**src/rtl/ets_pkg.sv**
```systemverilog
// Shared types and defaults for the ETS delay sequencer.
package ets_pkg;

  localparam int ETS_DELAY_W        = 8;
  localparam int ETS_DEFAULT_SETTLE = 64;

  typedef enum logic [1:0] {
    ST_IDLE,
    ST_SETTLE,
    ST_CAPTURE,
    ST_DONE
  } ets_seq_state_t;

endpackage

```
**src/rtl/ets_settle_timer.sv**
```systemverilog
// Settle countdown: counts locked cycles after a delay change; any unlocked
// cycle while enabled restarts the interval.
module ets_settle_timer #(
  parameter int SETTLE_CYCLES = 64
) (
  input  logic clk,
  input  logic reset,
  input  logic load,
  input  logic enable,
  input  logic lock,
  output logic zero
);

  localparam int CW = (SETTLE_CYCLES > 1) ? $clog2(SETTLE_CYCLES) : 1;
  localparam logic [CW-1:0] RELOAD = CW'(SETTLE_CYCLES - 1);

  logic [CW-1:0] count;

  always_ff @(posedge clk) begin
    if (reset) begin
      count <= '0;
    end else if (load || (enable && !lock)) begin
      count <= RELOAD;
    end else if (enable && (count != '0)) begin
      count <= count - CW'(1);
    end
  end

  assign zero = (count == '0);

endmodule

```
**src/rtl/ets_delay_sequencer.sv**
```systemverilog
// Sweeps the PLL dynamic-delay code over a latched range, settling after each
// change and requesting a fixed number of sampler captures per code.
module ets_delay_sequencer
  import ets_pkg::*;
#(
  parameter int SETTLE_CYCLES = ETS_DEFAULT_SETTLE,
  parameter int DELAY_W       = ETS_DELAY_W
) (
  input  logic               clk,
  input  logic               reset,
  input  logic               start,
  input  logic               abort,
  input  logic [DELAY_W-1:0] step_first,
  input  logic [DELAY_W-1:0] step_last,
  input  logic [DELAY_W-1:0] step_stride,
  input  logic [7:0]         caps_per_step,
  input  logic               pll_lock,
  output logic [DELAY_W-1:0] delay,
  output logic               capture_req,
  input  logic               capture_ack,
  output logic               busy,
  output logic               done,
  output logic               aborted
);

  ets_seq_state_t state_q, state_d;

  logic [DELAY_W-1:0] last_q, stride_q;
  logic [7:0]         caps_q, cap_cnt_q, cap_cnt_d;
  logic [DELAY_W-1:0] delay_d;
  logic               req_d, busy_d, done_d, aborted_d;
  logic               latch_range;
  logic               tmr_load, tmr_en, tmr_zero;
  logic               xfer, last_code;
  logic [DELAY_W:0]   next_code;

  ets_settle_timer #(.SETTLE_CYCLES(SETTLE_CYCLES)) u_settle (
    .clk    (clk),
    .reset  (reset),
    .load   (tmr_load),
    .enable (tmr_en),
    .lock   (pll_lock),
    .zero   (tmr_zero)
  );

  assign xfer      = capture_req & capture_ack;
  // One extra bit so a stride that runs past the top of the code space ends the sweep.
  assign next_code = {1'b0, delay} + {1'b0, stride_q};
  assign last_code = (delay == last_q) || (next_code > {1'b0, last_q}) || next_code[DELAY_W];

  always_comb begin
    state_d     = state_q;
    delay_d     = delay;
    req_d       = capture_req;
    busy_d      = busy;
    done_d      = 1'b0;
    aborted_d   = 1'b0;
    cap_cnt_d   = cap_cnt_q;
    latch_range = 1'b0;
    tmr_load    = 1'b0;
    tmr_en      = 1'b0;

    case (state_q)
      ST_IDLE: begin
        if (start && !abort) begin
          latch_range = 1'b1;
          delay_d     = step_first;
          busy_d      = 1'b1;
          tmr_load    = 1'b1;
          state_d     = ST_SETTLE;
        end
      end

      ST_SETTLE: begin
        tmr_en = 1'b1;
        if (abort) begin
          state_d   = ST_IDLE;
          req_d     = 1'b0;
          busy_d    = 1'b0;
          aborted_d = 1'b1;
        end else if (pll_lock && tmr_zero) begin
          state_d   = ST_CAPTURE;
          req_d     = 1'b1;
          cap_cnt_d = '0;
        end
      end

      ST_CAPTURE: begin
        if (abort) begin
          state_d   = ST_IDLE;
          req_d     = 1'b0;
          busy_d    = 1'b0;
          aborted_d = 1'b1;
        end else if (xfer) begin
          if (cap_cnt_q == caps_q - 8'd1) begin
            req_d = 1'b0;
            if (last_code) begin
              state_d = ST_DONE;
              done_d  = 1'b1;
              busy_d  = 1'b0;
            end else begin
              delay_d  = next_code[DELAY_W-1:0];
              tmr_load = 1'b1;
              state_d  = ST_SETTLE;
            end
          end else begin
            cap_cnt_d = cap_cnt_q + 8'd1;
          end
        end
      end

      ST_DONE: begin
        state_d = ST_IDLE;
      end

      default: begin
        state_d = ST_IDLE;
      end
    endcase
  end

  always_ff @(posedge clk) begin
    if (reset) begin
      state_q     <= ST_IDLE;
      delay       <= '0;
      capture_req <= 1'b0;
      busy        <= 1'b0;
      done        <= 1'b0;
      aborted     <= 1'b0;
      cap_cnt_q   <= '0;
      last_q      <= '0;
      stride_q    <= '0;
      caps_q      <= '0;
    end else begin
      state_q     <= state_d;
      delay       <= delay_d;
      capture_req <= req_d;
      busy        <= busy_d;
      done        <= done_d;
      aborted     <= aborted_d;
      cap_cnt_q   <= cap_cnt_d;
      if (latch_range) begin
        last_q   <= step_last;
        stride_q <= (step_stride == '0) ? DELAY_W'(1) : step_stride;
        caps_q   <= (caps_per_step == 8'd0) ? 8'd1 : caps_per_step;
      end
    end
  end

endmodule

```
**config.mk**
```make
export PLATFORM = asap7
export DESIGN_NAME = ets_delay_sequencer
export DESIGN_NICKNAME = d
export VERILOG_FILES = /design/src/rtl/ets_pkg.sv /design/src/rtl/ets_settle_timer.sv /design/src/rtl/ets_delay_sequencer.sv
export SDC_FILE = /design/constraint.sdc
export NUM_CORES = 1
export LEC_CHECK = 0
export BUFFER_PORTS_ARGS = -buffer_cell BUFx2_ASAP7_75t_R
export CAP_MARGIN = 0
export CORE_ASPECT_RATIO = 2
export CORE_MARGIN = 0.75
export CORE_UTILIZATION = 44
export CORNER = WC
export DETAILED_ROUTE_END_ITERATION = 6
export PLACE_DENSITY = 0.77
export SLEW_MARGIN = 10
export SYNTH_ARGS = -nofsm -noshare
export SYNTH_HDL_FRONTEND = slang
export SYNTH_SLANG_ARGS = --single-unit
```
**constraint.sdc**
```tcl
# times in ps, capacitances in fF
create_clock -name clk -period 1135 [get_ports clk]
set_input_delay 113.5 -clock clk [delete_from_list [all_inputs] [get_ports clk]]
set_output_delay 113.5 -clock clk [all_outputs]
set_load 3 [all_outputs]
```
==> impl_metrics.toml, run 1 <==
[run]
maxCapViolCount = 0

[synth]
ys_ff_latch = 52
synth_common_cells = "DFFHQNx1 (52), BUFx2 (48), OA211x2 (35), NAND2x1 (34), INVx1 (33)"
postSynthCellCount = 434
ys_async_sr_fraction_pct = 0
synth_most_common_cell = "DFFHQNx1"
synth.area.top_cells = "DFFHQNx1 (27%), OA211x2 (7.4%), XNOR2x2 (6.7%)"
synth_flop_cell = "DFFHQNx1"
syn_nets = 473
yosys.area.top_type = "DFFHQNx1"
yosysSeqAreaShare_pct = 27.5
synth_top_area_share_pct = 27.5
yosys_warnings = 1
syn_avg_cell_area_um2 = 0.127
yosysUniqueCellTypes = 39
syn_area_um2 = 55.1

[timing]
fin_skew_ps = 6.38
setup_violations = 0
tns_ps = 0
maxSlewViolCount = 0
finalCritPeriodShare_pct = 60.4
post-route-min-period_ps = 686
worst_pin_slew_ps = 225
rsz0062_at_grt = "no"
fmax_mhz = 1460
fin_ws_ps = 449
hold_viol = 0
relSlewSlack_pct = 29.8
hold_slack_ps = 68.6

[pwr]
powerDensity_mw_per_mm2 = 1880
leakage_nw = 674
peakVddDrop_mv = 0.585
power_w = 0.000111

[clock_tree]
cts.sinks = 52
htreeDepth = 2
cts_tree = "done"
cts_root_buf = "BUFx4"
cts_setup_buffers = 0
hold_buffers = 0
clk_path_buf_depth = 2
path_clk_slew_ps = 46
cts.repair.resized = 0
numCtsBuffers = 5
clock_latency_ps = 88

[final_layout]
diodes = 0
area_delta_synth_final_pct = 6.69
layout.nets = 477
drive_gt1_share_pct = 41.9

[worst_setup_path]
r2r_end = "delay[5]"
crit_chain = "NOR2x1 -> FAx1 -> MAJx2 -> MAJx2 -> XNOR2x2 -> AO22x1 -> OR4x1 -> OA31x2 -> AND2x4 -> INVx2 -> OA211x2"
worstSetupPathType = "reg -> reg"
worst-path-max-fanout = 8
worstReg2RegStart = "delay[0]"
cpMaxStageDelayCell = "DFFHQNx1"
cpPeakStageDelay_ps = 126
r2r_setup_slack_ps = 449
cpMostUsedCell = "MAJx2"
required_ps = 1201
crit_path_start_kind = "flop"
path_buf_inv = 1
crit_path_end_kind = "flop"
cp_top_family = "adder cells"
cp_data_arrival_time_ps = 751
r2r_cells = 11

[drt]
wirelength_mm = 1.11
drc = 0
via_per_inst = 7.14
ant_nets = 0
first_pass_iters = 4
vias = 3964
drtIter0Drc = 83
wl_per_cell_um = 2.00

[die]
fp.dieW_um = 9.42
core_um2 = 123
ios = 50
dieArea_um2 = 163
fp-row-count = 58
die_y_um = 17.3
start_util_pct = 44.7

[placement]
port_buffers = 49
pre_cts_ws_ps = 458
finalWeightedCongestion = 0.594
dp_hpwl_um = 886

[hold_path]
min_path_type = "in -> reg"
holdPathStages = 2
hold_end = "last_q[6]"
hp-start = "step_last[6]"

[global_routing]
grt_overflow = 0
first_global_vias = 3735
grt_max_degree = 50
grt_pass1_wl_mm = 1.72
groute.usage.overall_pct = 8.35

[status]
outcome = "finished, final reports clean"
worst register-to-register path: stages (launching register included):
cell	delay, ps
DFFHQNx1	126
NOR2x1	40
FAx1	54
MAJx2	63
MAJx2	38
XNOR2x2	65
AO22x1	43
OR4x1	59
OA31x2	55
AND2x4	44
INVx2	29
OA211x2	48
cell usage in the layout, fill, tap and decap left out, types with 5 or more instances in the layout:
| cell | n |
|---|---|
| AND4x1 | 8 |
| XNOR2x2 | 23 |
| NOR2x1 | 10 |
| OR4x1 | 8 |
| AO21x1 | 27 |
| OAI21x1 | 9 |
| OAI22x1 | 6 |
| INVx1 | 33 |
| AND3x1 | 16 |
| AND2x2 | 21 |
| AOI21x1 | 5 |
| OR2x2 | 7 |
| BUFx4 | 5 |
| DFFHQNx1 | 52 |
| XOR2x2 | 16 |
| AO221x1 | 10 |
| OA211x2 | 35 |
| OR3x1 | 9 |
| NAND2x1 | 34 |
| BUFx2 | 51 |
| OA21x2 | 8 |
flip-flops by register name (all words and copies together), names as in the netlist:
register        count
cap_cnt_q           8
done                1
state_q             2
caps_q              8
stride_q            8
last_q              8
busy                1
u_settle.count      6
delay               8
capture_req         1
aborted             1
stage by stage:
stage	cell area (µm²)	instances	utilization, %
2_1_floorplan	55.1	434	-
3_3_place_gp	58.1	547	47.0
3_5_place_dp	58.1	547	47.0
4_1_cts	58.8	555	47.7
5_1_grt	58.8	555	47.7
6_report	58.8	555	47.7
report_power, final:
| part | internal (W) | switching [W] | total, W |
|---|---|---|---|
| Sequential | 0.0000462 | 0.00000504 | 0.0000514 |
| Clock | 0.00000780 | 0.0000145 | 0.0000223 |
| Combinational | 0.0000200 | 0.0000164 | 0.0000370 |
kinds of logic after synthesis:
group | count (synthesis) | share of synthesized area [%]
AND/OR/NAND/NOR | 127 | 21.8
buffers and inverters | 88 | 10.3
XOR/XNOR | 40 | 11.7
flip-flops | 52 | 27.5
adder cells (fa/ha/maj) | 5 | 1.32
AO/OA/AOI/OAI | 122 | 27.3
final cells by class:
type                            count  area (µm²)
Fill cell                         619        64.6
Multi-Input combinational cell    294        34.3
Sequential cell                    52        15.2
Timing Repair Buffer               51        3.73
Tap cell                          116        3.38
Inverter                           34        1.50
Clock buffer                        6       0.583
Clock inverter                      2       0.190
routing by layer:
layer,track usage [%],part of all wire (%),up-vias,wire [µm]
M1,-,-,1518,-
M2,14.0,30,2181,334
M3,20.6,58,218,650
M4,1.19,5.7,47,63
M5,3.92,5.8,0,65
M6,0,0,0,0
M7,0,0,-,0
worst max path at each step:
stage	cells after the start	startpoint	end	slack (ps)
finish	11	delay[0]	delay[5]	449
global route	11	delay[0]	delay[6]	429
CTS	11	delay[0]	delay[5]	450
detailed placement	11	delay[0]	delay[4]	458
global placement	11	delay[0]	delay[4]	468
floorplan	12	delay[1]	delay[5]	477
(Power assumes the default switching activity.)
==> run 2: changes to the inputs <==
==> constraint.sdc (replaced) <==
# times in ps, capacitances in fF
create_clock -name clk -period 640 [get_ports clk]
set_input_delay 64 -clock clk [delete_from_list [all_inputs] [get_ports clk]]
set_output_delay 64 -clock clk [all_outputs]
set_load 3 [all_outputs]
==> impl_metrics.toml, run 2 (same netlist as run 1, synthesis figures left out) <==
[worst_setup_path]
worstSetupPathType = "reg -> reg"
cp_top_family = "compound AO/OA/AOI/OAI gates"
crit_path_end_kind = "flop"
cpMostUsedCell = "MAJx2"
crit_chain = "NOR2x2 -> FAx1 -> MAJx2 -> MAJx2 -> XNOR2x2 -> AO22x1 -> OR4x1 -> OA31x2 -> BUFx3 -> AO221x1 -> OA211x2"
cpPeakStageDelay_ps = 110
cp_data_arrival_time_ps = 723
crit_path_start_kind = "flop"
cpMaxStageDelayCell = "DFFHQNx1"
path_buf_inv = 1
required_ps = 725
worst-path-max-fanout = 5

[pwr]
p_comb_share_pct = 35.7
leakage_nw = 727
clkPwrFrac_pct = 19.7
switching_power_w = 0.0000652
peakVddDrop_mv = 1.28
pwr-share-seq_pct = 44.5
p_int_w = 0.000134
powerDensity_mw_per_mm2 = 3250
netSwitchingFraction_pct = 32.6

[placement]
placedInstanceArea_um2 = 59.8
finalWeightedCongestion = 0.620
port_buffers = 49
pre_cts_ws_ps = -3.38
dp_hpwl_um = 943

[global_routing]
first_global_vias = 4081
groute.usage.overall_pct = 8.90
grt_overflow = 0
grt_pass1_wl_mm = 1.83
grt_max_degree = 49

[final_layout]
mostFrequentLayoutCells = "BUFx2 (85), DFFHQNx1 (52), OA211x2 (35)"
drive_gt1_share_pct = 47.2
final_common_cell = "BUFx2"
seqCellArea_um2 = 15.2
area_delta_synth_final_pct = 11.8
layout.nets = 513
nFillCells = 652
utilization_pct = 49.9
diodes = 0
fin_area_um2 = 61.7
multi_input_area_um2 = 34.4

[die]
die_y_um = 17.3
dieArea_um2 = 163
fp-row-count = 58
fp.dieW_um = 9.42
core_um2 = 123
ios = 50
start_util_pct = 44.7

[timing]
fmax_mhz = 1570
worst_pin_slew_ps = 218
finalCritPeriodShare_pct = 99.6
relSlewSlack_pct = 32.0
rsz0062_at_grt = "yes"
fin_skew_ps = 5.84
post-route-min-period_ps = 637
maxSlewViolCount = 0
fin_ws_ps = 2.62
setup_violations = 0
hold_viol = 0
hold_slack_ps = 19.8

[drt]
via_per_inst = 6.87
wirelength_mm = 1.18
first_pass_iters = 5
vias = 4063
drc = 0
wl_per_cell_um = 1.99
drtIter0Drc = 86
ant_nets = 0

[run]
maxCapViolCount = 0

[clock_tree]
clk_path_buf_depth = 2
cts_root_buf = "BUFx4"
path_clk_slew_ps = 46
cts_tree = "done"
cts.sinks = 52
numCtsBuffers = 5
htreeDepth = 2
clock_latency_ps = 87

[status]
outcome = "finished, final reports clean"

[hold_path]
min_path_type = "in -> reg"
[run 2: cell types whose count changed in the layout (fill, tap and decap cells not counted), sizes merged]
| cell | change |
|---|---|
| BUF | +36 |
[run 2: metrics by stage]
step,std cells,power (W),TNS (ps)
after CTS,585,0.000199,0
after global routing,591,0.000206,-44.8
after detailed placement,570,0.000162,-14.0
after floorplan,434,0.000152,-2.21
final,591,0.000200,0
after global placement,570,0.000161,0
[run 2: worst paths after layout]
check,from,endpoint,slack [ps],cells after the start
worst max register to register,stride_q[0],delay[1],3,11
worst max-delay path,stride_q[0],delay[1],3,11
worst min-delay path,step_last[3],last_q[3],20,2
worst min register to register,u_settle.count[2],u_settle.count[2],98,1
[run 2: area by class of cell]
cell class,instances,share of cell area (%)
clock buffer,6,0.946
clock inverter,2,0.307
inverter,34,2.48
multi-input combinational,294,55.7
sequential,52,24.6
tap,116,5.49
timing repair buffer,87,10.5
[run 2: power groups by stage]
| stage | clock network, W | registers [W] | logic (W) |
|---|---|---|---|
| after floorplan | 0 | 0.0000904 | 0.0000620 |
| after CTS | 0.0000401 | 0.0000892 | 0.0000702 |
| final | 0.0000395 | 0.0000892 | 0.0000716 |
| after detailed placement | 0 | 0.0000924 | 0.0000692 |
| after global routing | 0.0000420 | 0.0000898 | 0.0000744 |
| after global placement | 0 | 0.0000923 | 0.0000683 |
[run 2: repair_timing]
action                                  4_1_cts  5_1_grt
gates cloned                                  0        0
endpoints found under the hold margin         0        0
setup buffers                                 7        6
gates resized for setup                       0        3
hold buffers                                  0        0
endpoints found under the setup margin       12       12
pin swaps                                     1        5
[run 2: per-layer routing]
layer	vias to the layer above	track usage [%]	wire (µm)
M7	-	0	0
M6	0	0	0
M5	0	5.18	83
M4	66	1.59	78
M3	243	21.5	685
M2	2163	14.3	329
M1	1591	-	-
==> run 3: changes to the inputs <==
--- a/config.mk
+++ b/config.mk
@@ -9,10 +9,10 @@
 export CAP_MARGIN = 0
 export CORE_ASPECT_RATIO = 2
 export CORE_MARGIN = 0.75
-export CORE_UTILIZATION = 44
+export CORE_UTILIZATION = 55
 export CORNER = WC
 export DETAILED_ROUTE_END_ITERATION = 6
-export PLACE_DENSITY = 0.77
+export PLACE_DENSITY = 0.89
 export SLEW_MARGIN = 10
 export SYNTH_ARGS = -nofsm -noshare
 export SYNTH_HDL_FRONTEND = slang
==> impl_metrics.toml, run 3 (same netlist as run 1, synthesis figures left out) <==
[placement]
finalWeightedCongestion = 0.533
dp_hpwl_um = 922
port_buffers = 49

[global_routing]
grt_max_degree = 50
groute.usage.overall_pct = 10.5
grt_pass1_wl_mm = 1.79
first_global_vias = 3833
grt_overflow = 0

[drt]
first_pass_iters = 4
highest_layer = "M5"
vias = 4046
drtIter0Drc = 67
wl_m2_um = 326
wirelength_mm = 1.16
wl_per_cell_um = 2.03
via_per_inst = 7.09
drc = 0
dr_wl_m3_um = 710
ant_nets = 0
route.m4.wl_um = 73

[die]
die_y_um = 15.7
core_um2 = 99.3
dieArea_um2 = 134
fp-row-count = 52
ios = 50
start_util_pct = 55.5
fp.dieW_um = 8.58

[final_layout]
mostFrequentLayoutCells = "BUFx2 (73), DFFHQNx1 (52), OA211x2 (35)"
area_delta_synth_final_pct = 11.4
drive_gt1_share_pct = 46.3
utilization_pct = 61.9
final_common_cell = "BUFx2"
diodes = 0
layout.nets = 505

[timing]
tns_ps = 0
post-route-min-period_ps = 630
worst_pin_slew_ps = 238
fmax_mhz = 1590
rsz0062_at_grt = "yes"
hold_viol = 0
finalCritPeriodShare_pct = 98.5
setup_violations = 0
relSlewSlack_pct = 25.7
fin_skew_ps = 6.55
maxSlewViolCount = 0

[pwr]
p_int_w = 0.000149
powerDensity_mw_per_mm2 = 3520
pwr-share-seq_pct = 41.3
switching_power_w = 0.0000659
leakage_nw = 730
netSwitchingFraction_pct = 30.5
clkPwrFrac_pct = 25.9
peakVddDrop_mv = 1.07
p_comb_share_pct = 32.8

[worst_setup_path]
cp-startpoint = "delay[1]"
cp_data_arrival_time_ps = 698
worstReg2RegStart = "delay[1]"
worstSetupPathType = "reg -> reg"
required_ps = 707
cpMostUsedCell = "OA211x2"
crit_path_end_kind = "flop"
cpPeakStageDelay_ps = 109
worst-path-max-fanout = 8
cpMaxStageDelayCell = "OR5x2"
crit_path_start_kind = "flop"
crit_chain = "OA211x2 -> OR5x2 -> BUFx3 -> AOI21x1 -> OR3x1 -> AND5x1 -> AO211x2 -> BUFx6f -> AO221x1 -> OA211x2"

[clock_tree]
clk_path_buf_depth = 2
cts_root_buf = "BUFx4"
clock_latency_ps = 88
numCtsBuffers = 5
cts_tree = "done"
cts.sinks = 52
htreeDepth = 2
path_clk_slew_ps = 47

[run]
maxCapViolCount = 0

[status]
outcome = "finished, final reports clean"

[hold_path]
min_path_type = "in -> reg"
hp-start = "step_last[0]"
run 3: per-stage QoR:
stage,power (W),cells,setup slack (ps),hold slack [ps],instance area (µm²)
floorplan,0.000152,434,-2.21,91.8,55.2
global placement,0.000160,555,4.79,96.2,59.2
detailed placement,0.000161,555,-3.65,96.4,59.2
CTS,0.000214,565,0.381,19.1,60.9
global route,0.000221,571,-1.62,15.7,61.5
finish,0.000216,571,9.65,19.9,61.5
run 3: final cells by class:
| class | instances | area, µm² |
|---|---|---|
| Fill cell | 481 | 37.9 |
| Multi-Input combinational cell | 294 | 34.4 |
| Sequential cell | 52 | 15.2 |
| Timing Repair Buffer | 79 | 5.90 |
| Tap cell | 104 | 3.03 |
| Inverter | 34 | 1.52 |
| Clock buffer | 7 | 1.15 |
| Clock inverter | 1 | 0.321 |
run 3: per-layer routing:
metal  global-route usage, %  vias to the layer above
M2                      17.2                     2183
M1                         -                     1575
M5                      3.77                        0
M3                      27.2                      244
M4                      1.41                       44
M7                         0                        -
M6                         0                        0
run 3: repair_timing:
item / 4_1_cts / 5_1_grt
hold buffers: 0 / 0
setup endpoints to repair: 11 / 11
gates resized for setup: 1 / 2
pin swaps: 2 / 7
setup buffers: 2 / 6
run 3: power by group through the flow:
stage	Sequential, W	Combinational (W)	Clock (W)
final	0.0000893	0.0000709	0.0000559
after global routing	0.0000896	0.0000736	0.0000580
after CTS	0.0000891	0.0000696	0.0000558
after detailed placement	0.0000923	0.0000689	0
after global placement	0.0000922	0.0000677	0
after floorplan	0.0000904	0.0000620	0
run 3: final timing paths:
kind / cells past startpoint / to / slack, ps
worst max-delay path: 10 / delay[7] / 10
worst min-delay path: 2 / last_q[0] / 20
worst max register to register: 10 / delay[7] / 10
worst min register to register: 1 / u_settle.count[2] / 99
run 3: worst max-delay path, delay by kind of cell (launching register included):
kind | cells | cell delay, ps
compound gates | 5 | 221
buf+inv | 2 | 76
flops | 1 | 104
simple gates | 3 | 205
